[src/rtl/alu_pkg.sv]
// Shared ALU definitions: op encodings (common with the ID decoder), EX-stage FSM states and defaults.
package alu_pkg;

   localparam int unsigned XLEN_DEFAULT        = 32;
   localparam int unsigned SHAMT_W_DEFAULT     = 5;
   localparam int unsigned LINK_OFFSET_DEFAULT = 4;
   localparam int unsigned ALU_OP_W            = 4;
   localparam int unsigned RD_W                = 5;

   localparam logic [ALU_OP_W-1:0] ALU_ADD  = 4'd0;
   localparam logic [ALU_OP_W-1:0] ALU_SUB  = 4'd1;
   localparam logic [ALU_OP_W-1:0] ALU_AND  = 4'd2;
   localparam logic [ALU_OP_W-1:0] ALU_OR   = 4'd3;
   localparam logic [ALU_OP_W-1:0] ALU_XOR  = 4'd4;
   localparam logic [ALU_OP_W-1:0] ALU_LT   = 4'd5;
   localparam logic [ALU_OP_W-1:0] ALU_JUMP = 4'd6;
   localparam logic [ALU_OP_W-1:0] ALU_SHL  = 4'd7;
   localparam logic [ALU_OP_W-1:0] ALU_SHR  = 4'd8;
   localparam logic [ALU_OP_W-1:0] ALU_NOPE = 4'd9;

   typedef enum logic [1:0] {
      ST_IDLE  = 2'd0,
      ST_SHIFT = 2'd1,
      ST_HOLD  = 2'd2
   } alu_state_e;

   function automatic logic is_shift_op(input logic [ALU_OP_W-1:0] op);
      return (op == ALU_SHL) || (op == ALU_SHR);
   endfunction

endpackage

[src/rtl/alu_iter_shifter.sv]
// Iterative 1-bit-per-cycle logical shifter. The first bit is shifted on the start edge;
// o_done_c flags the edge on which o_result_c is the final shifted value.
module alu_iter_shifter
   import alu_pkg::*;
#(
   parameter int unsigned XLEN    = XLEN_DEFAULT,
   parameter int unsigned SHAMT_W = SHAMT_W_DEFAULT
) (
   input  logic               clk,
   input  logic               rst_n,
   input  logic               i_kill,
   input  logic               i_start,
   input  logic               i_dir_right,
   input  logic [XLEN-1:0]    i_op_a,
   input  logic [SHAMT_W-1:0] i_shamt,
   output logic               o_done_c,
   output logic [XLEN-1:0]    o_result_c
);

   logic [XLEN-1:0]    r_acc;
   logic [SHAMT_W-1:0] r_cnt;
   logic               r_dir;
   logic [XLEN-1:0]    w_first;

   function automatic logic [XLEN-1:0] shift1(input logic [XLEN-1:0] v, input logic right);
      return right ? (v >> 1) : (v << 1);
   endfunction

   always_comb begin
      w_first    = (i_shamt == '0) ? i_op_a : shift1(i_op_a, i_dir_right);
      o_result_c = i_start ? w_first : shift1(r_acc, r_dir);
      o_done_c   = i_start ? (i_shamt <= SHAMT_W'(1)) : (r_cnt == SHAMT_W'(1));
   end

   // Counter holds the number of shifts still owed after the current one.
   always_ff @(posedge clk) begin
      if (!rst_n) begin
         r_acc <= '0;
         r_cnt <= '0;
         r_dir <= 1'b0;
      end else if (i_kill) begin
         r_cnt <= '0;
      end else if (i_start) begin
         r_acc <= w_first;
         r_dir <= i_dir_right;
         r_cnt <= (i_shamt == '0) ? '0 : i_shamt - SHAMT_W'(1);
      end else if (r_cnt != '0) begin
         r_acc <= shift1(r_acc, r_dir);
         r_cnt <= r_cnt - SHAMT_W'(1);
      end
   end

endmodule

[src/rtl/ex_alu_stage.sv]
// Execute-stage ALU with valid/ready handshakes and synchronous flush.
// Define ALU_BARREL_SHIFT_EN for single-cycle barrel shifts instead of the iterative shifter.
module ex_alu_stage
   import alu_pkg::*;
#(
   parameter int unsigned XLEN        = XLEN_DEFAULT,
   parameter int unsigned SHAMT_W     = SHAMT_W_DEFAULT,
   parameter int unsigned LINK_OFFSET = LINK_OFFSET_DEFAULT
) (
   input  logic                clk,
   input  logic                rst_n,
   input  logic                flush,
   input  logic                in_valid,
   output logic                in_ready,
   input  logic [ALU_OP_W-1:0] in_alu_op,
   input  logic [XLEN-1:0]     in_op_a,
   input  logic [XLEN-1:0]     in_op_b,
   input  logic [XLEN-1:0]     in_pc,
   input  logic [RD_W-1:0]     in_rd,
   output logic                out_valid,
   input  logic                out_ready,
   output logic [XLEN-1:0]     out_result,
   output logic                out_zero,
   output logic [RD_W-1:0]     out_rd
);

   alu_state_e          r_state;
   alu_state_e          w_state_nxt;
   logic [XLEN-1:0]     r_result;
   logic                r_zero;
   logic [RD_W-1:0]     r_rd;

   logic                w_accept;
   logic                w_to_shift;
   logic                w_shift_done_c;
   logic                w_load_c;
   logic [XLEN-1:0]     w_alu_c;
   logic [XLEN-1:0]     w_res_nxt_c;
   logic [RD_W-1:0]     w_rd_nxt_c;
   logic [SHAMT_W-1:0]  w_shamt;

   assign w_shamt  = in_op_b[SHAMT_W-1:0];
   assign w_accept = in_valid & in_ready;

   // Single-cycle ALU datapath.
   always_comb begin
      w_alu_c = '0;
      case (in_alu_op)
         ALU_ADD:  w_alu_c = in_op_a + in_op_b;
         ALU_SUB:  w_alu_c = in_op_a - in_op_b;
         ALU_AND:  w_alu_c = in_op_a & in_op_b;
         ALU_OR:   w_alu_c = in_op_a | in_op_b;
         ALU_XOR:  w_alu_c = in_op_a ^ in_op_b;
         ALU_LT:   w_alu_c = XLEN'($signed(in_op_a) < $signed(in_op_b));
         ALU_JUMP: w_alu_c = in_pc + XLEN'(LINK_OFFSET);
`ifdef ALU_BARREL_SHIFT_EN
         ALU_SHL:  w_alu_c = in_op_a << w_shamt;
         ALU_SHR:  w_alu_c = in_op_a >> w_shamt;
`endif
         default:  w_alu_c = '0;
      endcase
   end

`ifdef ALU_BARREL_SHIFT_EN
   assign w_to_shift     = 1'b0;
   assign w_shift_done_c = 1'b0;
   assign w_res_nxt_c    = w_alu_c;
   assign w_rd_nxt_c     = in_rd;
`else
   logic            w_is_shift;
   logic [XLEN-1:0] w_shift_res_c;
   logic [RD_W-1:0] r_shift_rd;

   assign w_is_shift = is_shift_op(in_alu_op);

   alu_iter_shifter #(
      .XLEN    (XLEN),
      .SHAMT_W (SHAMT_W)
   ) u_shifter (
      .clk         (clk),
      .rst_n       (rst_n),
      .i_kill      (flush),
      .i_start     (w_accept & w_is_shift),
      .i_dir_right (in_alu_op == ALU_SHR),
      .i_op_a      (in_op_a),
      .i_shamt     (w_shamt),
      .o_done_c    (w_shift_done_c),
      .o_result_c  (w_shift_res_c)
   );

   // Meaningful only together with w_accept: shift needing more than one edge.
   assign w_to_shift  = w_is_shift & ~w_shift_done_c;
   assign w_res_nxt_c = ((r_state == ST_SHIFT) || w_is_shift) ? w_shift_res_c : w_alu_c;
   assign w_rd_nxt_c  = (r_state == ST_SHIFT) ? r_shift_rd : in_rd;

   // rd of the op in the shifter, published together with its result.
   always_ff @(posedge clk) begin
      if (!rst_n)
         r_shift_rd <= '0;
      else if (w_accept)
         r_shift_rd <= in_rd;
   end
`endif

   assign w_load_c = (w_accept & ~w_to_shift) | ((r_state == ST_SHIFT) & w_shift_done_c);

   always_ff @(posedge clk) begin
      if (!rst_n)
         r_state <= ST_IDLE;
      else
         r_state <= w_state_nxt;
   end

   // Flush beats both accept and out_ready.
   always_comb begin
      w_state_nxt = r_state;
      if (flush) begin
         w_state_nxt = ST_IDLE;
      end else begin
         case (r_state)
            ST_IDLE, ST_HOLD: begin
               if (w_accept)
                  w_state_nxt = w_to_shift ? ST_SHIFT : ST_HOLD;
               else if ((r_state == ST_HOLD) && out_ready)
                  w_state_nxt = ST_IDLE;
            end
            ST_SHIFT: begin
               if (w_shift_done_c)
                  w_state_nxt = ST_HOLD;
            end
            default: w_state_nxt = ST_IDLE;
         endcase
      end
   end

   always_comb begin
      in_ready  = 1'b0;
      out_valid = 1'b0;
      in_ready  = ~flush & ((r_state == ST_IDLE) | ((r_state == ST_HOLD) & out_ready));
      out_valid = (r_state == ST_HOLD);
   end

   // Result, zero flag and rd always update together; they keep stale values across a flush.
   always_ff @(posedge clk) begin
      if (!rst_n) begin
         r_result <= '0;
         r_zero   <= 1'b1;
         r_rd     <= '0;
      end else if (!flush && w_load_c) begin
         r_result <= w_res_nxt_c;
         r_zero   <= (w_res_nxt_c == '0);
         r_rd     <= w_rd_nxt_c;
      end
   end

   assign out_result = r_result;
   assign out_zero   = r_zero;
   assign out_rd     = r_rd;

endmodule

[config.mk]
export PLATFORM = asap7
export DESIGN_NAME = ex_alu_stage
export DESIGN_NICKNAME = d
export VERILOG_FILES = /design/src/rtl/alu_pkg.sv /design/src/rtl/alu_iter_shifter.sv /design/src/rtl/ex_alu_stage.sv
export SDC_FILE = /design/constraint.sdc
export NUM_CORES = 1
export LEC_CHECK = 0
export ABC_AREA = 1
export BUFFER_PORTS_ARGS = -buffer_cell BUFx4_ASAP7_75t_R
export CORE_MARGIN = 1
export CORE_UTILIZATION = 45
export CORNER = BC
export DETAILED_ROUTE_END_ITERATION = 6
export GPL_ROUTABILITY_DRIVEN = 0
export PLACE_DENSITY = 0.67
export SYNTH_ARGS = -nofsm -noshare
export SYNTH_HDL_FRONTEND = slang
export SYNTH_SLANG_ARGS = --single-unit
[constraint.sdc]
# times in ps, capacitances in fF
create_clock -name clk -period 350 [get_ports clk]
set_input_delay 70 -clock clk [delete_from_list [all_inputs] [get_ports clk]]
set_output_delay 70 -clock clk [all_outputs]
set_load 0.5 [all_outputs]
==> results.toml, run 1 <==
[synthesis]
syn_inst = 2020
synth_comb_area_leader = "compound AO/OA/AOI/OAI gates"
synth-seq-cells = 83
synthAdderAreaFrac_pct = 0.5393
syn-num-nets = 2133
synth_compound_area_share_pct = 40.55
synthSimpleGateAreaFrac_pct = 30.64
yosys.area_share.xor_xnor_pct = 6.237
ys.warnings.count = 1
yosysSeqAreaShare_pct = 11.48
avgSynthCellArea_sq_um = 0.1044
synth_cell_type_count = 44
syn_area_sq_um = 210.9

[sta]
max_freq_ghz = 2.864
worst_pin_slew_ps = 87.61
period_share_pct = 99.77
finClkSkew_ps = 3.412
worst_hold_slack_ps = 35.79
final-setup-viol-count = 0
fin_crit_ps = 349.2
maxSlewHeadroom_pct = 72.62
finalHoldViolations = 0
maxSlewViolCount = 0
rsz0062_at_grt = "yes"

[global_routing]
track_usage_pct = 13.49
overflow = 0
grt_pass1_wl_mm = 9.460
grt_pass1_vias = 17149
grt_start_max_net_pins = 37

[detailed_routing]
drtIter0Drc = 274
routed_via_density = 7.560
routed-wl-m3_mm = 2.966
ant_nets = 0
drc = 0
firstDrtPassIters = 4
drt_wl_total_mm = 6.373
avgRoutedWirePerCell_um = 2.518
vias = 19135
dr_wl_m4_um = 881
m2_length_mm = 2.291

[power_and_ir_drop]
pwr_density_cell_mw_per_mm2 = 7678
leakagePower_uw = 0.1714
power_uw = 1943
irDropWorstVdd_uv = 3880

[placed_design]
port_buffers = 149
dp_hpwl_mm = 5.568

[clocking]
cts_tree = "built"
cts_buffers = 9
cts.clk_slew.worst_paths_ps = 14
cts-htree-levels = 3
postCtsHoldBufs = 0
cts.sinks = 83
clockBufferDepth = 2
root_buffer = "BUFx8"
clock_latency_ps = 43

[min_path]
hold_path_end = "r_shift_rd[0]$_SDFFE_PN0P_"
whs_path_depth = 1
hold_class = "flop to flop"
hp-start = "r_shift_rd[0]$_SDFFE_PN0P_"

[layout]
area_growth_pct = 20.04
multi_input_area_sq_um = 165.0
nFillCells = 2579
antennaDiodeCount = 0
drive_gt1_share_pct = 35.15
mostFrequentLayoutCells = "INVx1, BUFx3, NAND2x1, NOR2x1, AOI21x1"
layout_commonest_cell = "INVx1"
final_nets = 2481
register_area_sq_um = 24.20

[worst_setup_path]
r2r_cells = 14
endpoint_kind = "flop"
rrSetupSlack_ps = 55
regToRegEndpoint = "out_zero$_SDFFE_PN1P_"
r2r-start = "r_state[0]$_SDFFE_PP0P_"
crit_fanout = 2
critical_path_arrival_ps = 388
start_kind = "input port"
crit_required_ps = 389
critPathKind = "input port to flop"

[die]
io_pins = 150
initial_core_util_pct = 45.77
die-width_um = 23.65
die_h_um = 23.65
core.rowCount = 79
coreArea_sq_um = 460.7
die-area_sq_um = 559.2

[job]
max-cap-violations = 0

[status]
status = "finished, final reports clean"
cell type report:
class | instances | share of cell area, %
multi-input cells | 1535 | 65.20
repair buffers | 443 | 16.88
flip-flops and latches | 83 | 9.562
clock inverters | 3 | 0.08640
well taps | 158 | 1.820
clock buffers | 13 | 1.187
inverters | 296 | 5.259
synthesized netlist by cell type:
master      n  share of area [%]
OA21x2    133                6.4
OA211x2    13               0.72
BUFx4f      4               0.22
BUFx6f      5               0.35
AND4x1      1              0.048
AOI21x1   231                 13
NOR2x2     13               0.90
INVx1     284                5.9
AOI22x1     9               0.62
AO21x1    148                6.1
NAND3x1    34                2.6
BUFx2      55                1.9
OR2x2      12               0.50
NAND2x1   247                 10
AND3x1     39                1.6
AND5x1      1              0.055
OA22x2     16                1.1
OR3x1       2              0.083
AO221x1     3               0.21
NAND2x2    13               0.90
AOI211x1    5               0.41
DFFHQNx1   83                 11
OAI21x1   181                 10
AND2x2     56                2.3
AO22x1     12               0.75
AO32x1      3               0.17
BUFx3      40                1.7
NOR3x1     13               0.99
FAx1        3               0.29
INVx3       1              0.035
OR5x1       2               0.11
BUFx12f     1               0.12
XOR2x2     50                3.8
INVx4       2              0.083
OAI22x1    16                1.1
NOR3x2      2               0.28
INVx2       9               0.25
MAJx2       4               0.25
NOR2x1    236                9.8
XNOR2x2    32                2.4
OR4x1       3               0.15
AOI221x1    1              0.097
BUFx4       1              0.048
AND2x4      1              0.069
registers in the layout, summed over array words and instances, names as in the netlist:
signal,flops
r_state,2
out_result,32
r_shift_rd,5
out_rd,5
u_shifter.r_dir,1
u_shifter.r_cnt,5
u_shifter.r_acc,32
out_zero,1
how the worst max path moves through the flow:
stage,from,endpoint,slack [ps],cells past startpoint
after floorplan,in_op_a[12],out_zero$_SDFFE_PN1P_,-38,23
final,in_op_a[25],out_zero$_SDFFE_PN1P_,0.8,24
after CTS,in_op_a[9],out_zero$_SDFFE_PN1P_,4,24
after global routing,in_op_a[18],out_zero$_SDFFE_PN1P_,-7,25
after global placement,in_op_a[9],out_zero$_SDFFE_PN1P_,-44,24
after detailed placement,in_op_a[9],out_zero$_SDFFE_PN1P_,-47,24
metal layers:
metal	part of all wire, %	up-vias	track usage [%]
M7	0.14	-	0
M6	0.19	2	0
M5	3.3	8	3.203
M4	14	158	2.869
M3	47	1309	26.51
M2	36	10342	32.94
M1	-	7316	-
stage by stage:
stage | setup WS (ps) | instances | TNS [ps] | area, sq um | utilization [%]
after floorplan | -38.15 | 2020 | -38.15 | 211.6 | -
after global placement | -43.80 | 2502 | -60.67 | 247.5 | 53.72
after detailed placement | -47.44 | 2502 | -67.97 | 247.5 | 53.72
after CTS | 3.664 | 2518 | 0 | 250.7 | 54.42
after global routing | -7.450 | 2531 | -7.450 | 253.1 | 54.94
final | 0.8165 | 2531 | 0 | 253.1 | 54.94
where the power goes:
| part | switching, uW | internal (uW) | total, uW |
|---|---|---|---|
| combinational | 635 | 491 | 1130 |
| sequential | 21.7 | 414 | 436 |
| clock | 141 | 241 | 382 |
logic make-up (layout without fill, tap and decap cells):
family                   after synthesis  count (layout)
adder cells (fa/ha/maj)                7               7
AO/OA/AOI/OAI                        771             771
flip-flops                            83              83
XOR/XNOR                              82              82
buffers and inverters                402             755
AND/OR/NAND/NOR                      675             675
timing repair:
item                                    CTS  global route
endpoints found under the setup margin    0             1
setup buffers                             0            13
resized for setup                         0            45
critical path, cell delays in order:
cell	delay [ps]
BUFx6f	10
XOR2x2	25
NOR2x1	11
INVx1	11
NOR2x1	15
NAND2x1	16
INVx1	10
AOI21x1	13
NAND2x2	9
INVx1	7
OA21x2	17
FAx1	15
INVx1	13
NAND3x1	9
NAND3x1	15
OAI21x1	11
OAI21x1	9
NOR2x1	13
NAND3x1	20
NOR3x1	13
NAND3x1	14
NOR3x1	13
NAND3x1	17
OAI21x1	8
Note: power is estimated with default switching activity, not from simulation.
==> inputs of run 2 (changes only) <==
- GPL_TIMING_DRIVEN: default -> 0
- PLACE_DENSITY: 0.67 -> 0.65
- clock period: 350 -> 430 ps (I/O delays scaled with it)
==> results.toml, run 2 (synthesized netlist as in run 1, its figures left out) <==
[layout]
fin_util_pct = 49.74
register_area_sq_um = 24.20
layout_commonest_cell = "INVx1"
mostFrequentLayoutCells = "INVx1, NAND2x1, NOR2x1, AOI21x1, OAI21x1"
drive_gt1_share_pct = 27.54
stdcell_area_sq_um = 229.2
nFillCells = 2612
multi_input_area_sq_um = 164.5
final_nets = 2256
area_growth_pct = 8.677
antennaDiodeCount = 0
stdcell_count = 2304

[sta]
maxSlewViolCount = 0
max_freq_ghz = 2.396
finalHoldViolations = 0
final-setup-viol-count = 0
setup_tns_ps = 0
period_share_pct = 97.04
fin_crit_ps = 417.3
maxSlewHeadroom_pct = 73.31
rsz0062_at_grt = "no"
finalWorstSetupSlack_ps = 12.72
finClkSkew_ps = 2.682
worst_pin_slew_ps = 85.42

[worst_setup_path]
r2r-start = "r_state[1]$_SDFFE_PP0P_"
endpoint_kind = "flop"
start_kind = "input port"
crit_fanout = 7
rrSetupSlack_ps = 133
regToRegEndpoint = "out_zero$_SDFFE_PN1P_"
critPathKind = "input port to flop"
crit_required_ps = 462
r2r_cells = 15
critical_path_arrival_ps = 449

[global_routing]
overflow = 0
grt_start_max_net_pins = 13
grt_pass1_wl_mm = 9.163
grt_pass1_vias = 16094
track_usage_pct = 13.29

[die]
coreArea_sq_um = 460.7
die_h_um = 23.65
core.rowCount = 79
initial_core_util_pct = 45.77
io_pins = 150
die-area_sq_um = 559.2
die-width_um = 23.65

[placed_design]
dp_hpwl_mm = 5.543
port_buffers = 104
place_ws_ps = -40.24
placed_cell_area_sq_um = 226.1
placed_cells = 2282

[detailed_routing]
drc = 0
drtIter0Drc = 270
ant_nets = 0
avgRoutedWirePerCell_um = 2.711
routed_via_density = 7.881
vias = 18157
firstDrtPassIters = 4
drt_wl_total_mm = 6.246

[status]
status = "finished, final reports clean"

[power_and_ir_drop]
leakagePower_uw = 0.1501
irDropWorstVdd_uv = 4178
pwr_density_cell_mw_per_mm2 = 6118

[clocking]
cts_buffers = 9
clock_latency_ps = 42
cts-htree-levels = 3
postCtsHoldBufs = 0
clockBufferDepth = 2
cts.sinks = 83
root_buffer = "BUFx8"
cts.clk_slew.worst_paths_ps = 12
cts_tree = "built"

[min_path]
hold_class = "flop to flop"
whs_path_depth = 1
hold_path_end = "r_shift_rd[2]$_SDFFE_PN0P_"
hp-start = "r_shift_rd[2]$_SDFFE_PN0P_"

[job]
max-cap-violations = 0
-- run 2: cell count changes in the layout (fill, tap and decap cells not counted), moves of 4 or more --
cell,change
BUFx3,-221
NOR2x2,-4
NAND2x2,-5
BUFx6f,-22
BUFx4,-24
BUFx2,+56
NAND2x1,+5
BUFx4f,-14
INVx2,-7
NOR2x1,+4
INVx1,+7
-- run 2: layout make-up --
class / count / share of cell area (%)
clock buffer: 13 / 0.9734
buffer: 106 / 3.957
tap: 158 / 2.010
timing repair buffer: 112 / 4.937
clock inverter: 1 / 0.03181
inverter: 296 / 5.764
sequential: 83 / 10.56
multi-input combinational: 1535 / 71.76
-- run 2: layer usage --
| metal | vias to the layer above | global-route usage, % | wire length, um |
|---|---|---|---|
| M2 | 9905 | 31.44 | 2292 |
| M1 | 6864 | - | - |
| M7 | - | 0 | 0 |
| M5 | 0 | 3.611 | 258 |
| M6 | 0 | 0 | 0 |
| M3 | 1240 | 26.90 | 2987 |
| M4 | 148 | 2.468 | 708 |
-- run 2: timing repair --
action	4_1_cts	5_1_grt
gates resized for setup	0	2
setup buffers	0	8
endpoints found under the setup margin	0	1
-- run 2: where the power goes --
group	leakage (uW)	internal (uW)	switching (uW)
registers	0.0136	337	17.8
clock network	0.00201	135	104
logic	0.135	316	492
-- run 2: worst max-delay path by stage --
stage | from | to | slack (ps)
CTS | in_op_a[9] | out_zero$_SDFFE_PN1P_ | 8
detailed placement | in_op_a[9] | out_zero$_SDFFE_PN1P_ | -40
global route | in_op_a[1] | out_zero$_SDFFE_PN1P_ | 2
floorplan | in_op_b[12] | out_zero$_SDFFE_PN1P_ | 20
global placement | in_op_a[9] | out_zero$_SDFFE_PN1P_ | -43
finish | in_op_a[7] | out_zero$_SDFFE_PN1P_ | 13
-- run 2: worst max-delay path, cell delays in order --
cell and delay (ps):
BUFx2 22, XOR2x2 39, NOR2x2 15, NAND2x1 19, INVx1 10, NAND2x1 10, NOR2x1 12, OAI21x1 16
NAND2x2 11, INVx1 8, OA21x2 20, FAx1 48, AND3x1 25, OR5x1 38, AOI21x1 17, AOI21x1 15
NOR3x1 12, NAND3x1 9, OAI21x1 9
-- run 2: stage by stage --
stage          power, uW  hold slack [ps]
6_report            1402            36.20
5_1_grt             1443            37.06
4_1_cts             1393            36.36
3_5_place_dp        1160            36.05
3_3_place_gp        1155            35.09
2_1_floorplan       1030            34.42
==> inputs of run 3 (changes only) <==
- CTS_BUF_LIST: default -> BUFx8_ASAP7_75t_R
==> results.toml, run 3 (synthesized netlist as in run 1, its figures left out) <==
[sta]
finClkSkew_ps = 2.760
setup_tns_ps = 0
maxSlewHeadroom_pct = 73.63
fin_crit_ps = 416.4
finalHoldViolations = 0
worst_hold_slack_ps = 36.16
worst_pin_slew_ps = 84.37
rsz0062_at_grt = "no"
period_share_pct = 96.84
maxSlewViolCount = 0
final-setup-viol-count = 0
max_freq_ghz = 2.401

[global_routing]
grt_pass1_wl_mm = 9.160
track_usage_pct = 13.28
grtUsagem2_pct = 31.43
overflow = 0
grt_start_max_net_pins = 13
grt-busiest-layer = "M2"
use_m4_pct = 2.489
m3_usage_pct = 26.91
grt_pass1_vias = 16089

[detailed_routing]
routed_via_density = 7.813
drc = 0
ant_nets = 0
drt_wl_total_mm = 6.241
avgRoutedWirePerCell_um = 2.709
firstDrtPassIters = 4
vias = 18002
drtIter0Drc = 256

[worst_setup_path]
crit_top_cell = "NAND3x1"
endpoint_kind = "flop"
worst_path_max_delay_cell = "XOR2x2"
path_cells = "BUFx2, XOR2x2, NOR2x2, NAND2x1, INVx1, NAND2x1, NOR2x1, OAI21x1, NAND2x2, INVx1, OA21x2, FAx1, INVx1, NAND3x1, NAND3x1, OAI21x1, OAI21x1, NOR2x1, NAND3x1, NOR3x1, NAND3x1, NOR3x1, NAND3x1, OAI21x1"
crit_fanout = 7
critical_path_arrival_ps = 455
start_kind = "input port"
max_stage_delay_ps = 39
crit_required_ps = 469
critPathKind = "input port to flop"

[die]
io_pins = 150
die-area_sq_um = 559.2
initial_core_util_pct = 45.77
die_h_um = 23.65
core.rowCount = 79
die-width_um = 23.65
coreArea_sq_um = 460.7

[clocking]
cts.clk_slew.worst_paths_ps = 14
cts_tree = "built"
clockBufferDepth = 2
cts_buffers = 9
root_buffer = "BUFx8"
clock_latency_ps = 42
postCtsHoldBufs = 0
cts.sinks = 83
cts-htree-levels = 3

[job]
max-cap-violations = 0

[layout]
nFillCells = 2609
antennaDiodeCount = 0
fin_util_pct = 49.67
drive_gt1_share_pct = 27.49
final_nets = 2256
area_growth_pct = 8.525
stdcell_area_sq_um = 228.8
layout_commonest_cell = "INVx1"
mostFrequentLayoutCells = "INVx1, NAND2x1, NOR2x1, AOI21x1, OAI21x1"

[power_and_ir_drop]
power_uw = 1374
pwr_density_cell_mw_per_mm2 = 6004
leakagePower_uw = 0.1498
irDropWorstVdd_uv = 3527

[placed_design]
port_buffers = 104
placed_cell_area_sq_um = 226.1
dp_hpwl_mm = 5.543

[status]
status = "finished, final reports clean"

[min_path]
hold_class = "flop to flop"
[run 3: cell count changes in the layout (fill, tap and decap cells not counted), sizes merged]
cell | before | now
BUF | 231 | 228
INV | 297 | 300
[run 3: worst paths after layout]
path,startpoint,end,slack [ps],cells past startpoint
worst max-delay path,in_op_a[7],out_zero$_SDFFE_PN1P_,14,24
worst min-delay path,r_shift_rd[2]$_SDFFE_PN0P_,r_shift_rd[2]$_SDFFE_PN0P_,36,1
worst max register to register,r_state[1]$_SDFFE_PP0P_,out_zero$_SDFFE_PN1P_,134,15
worst min register to register,r_shift_rd[2]$_SDFFE_PN0P_,r_shift_rd[2]$_SDFFE_PN0P_,36,1
[run 3: area by class of cell]
type | instances | area [sq um] | area share, %
plain buffers | 106 | 9.069 | 3.963
well taps | 158 | 4.607 | 2.013
clock inverters | 4 | 0.2333 | 0.1019
multi-input cells | 1535 | 164.5 | 71.87
inverters | 296 | 13.21 | 5.772
clock buffers | 10 | 1.750 | 0.7645
flip-flops and latches | 83 | 24.20 | 10.58
repair buffers | 112 | 11.31 | 4.944
[run 3: worst max-delay path, delay by kind of cell]
| kind | cells | cell delay, ps |
|---|---|---|
| fa+ha+maj | 1 | 21 |
| xor+xnor | 1 | 39 |
| buf+inv | 4 | 55 |
| compound gates | 5 | 66 |
| simple gates | 13 | 179 |
[run 3: stage by stage]
step / cells / setup WS (ps)
after global routing: 2304 / 1.652
after detailed placement: 2282 / -40.24
after floorplan: 2020 / 19.97
after CTS: 2296 / 7.871
final: 2304 / 13.58
after global placement: 2282 / -42.73
[run 3: layer usage]
metal | wire [um] | share of wire [%]
M3 | 2976 | 48
M6 | 0 | 0
M2 | 2285 | 37
M7 | 0 | 0
M5 | 259 | 4.1
M4 | 719 | 12
[run 3: repair_timing]
item / in CTS / in global routing
gates resized for setup: 0 / 2
setup endpoints to repair: 0 / 1
setup buffers: 0 / 8
endpoints found under the hold margin: 0 / 0
[run 3: power by group]
part / leakage (uW) / switching, uW / internal [uW]
combinational: 0.135 / 491 / 316
clock: 0.00165 / 104 / 108
sequential: 0.0136 / 17.7 / 337
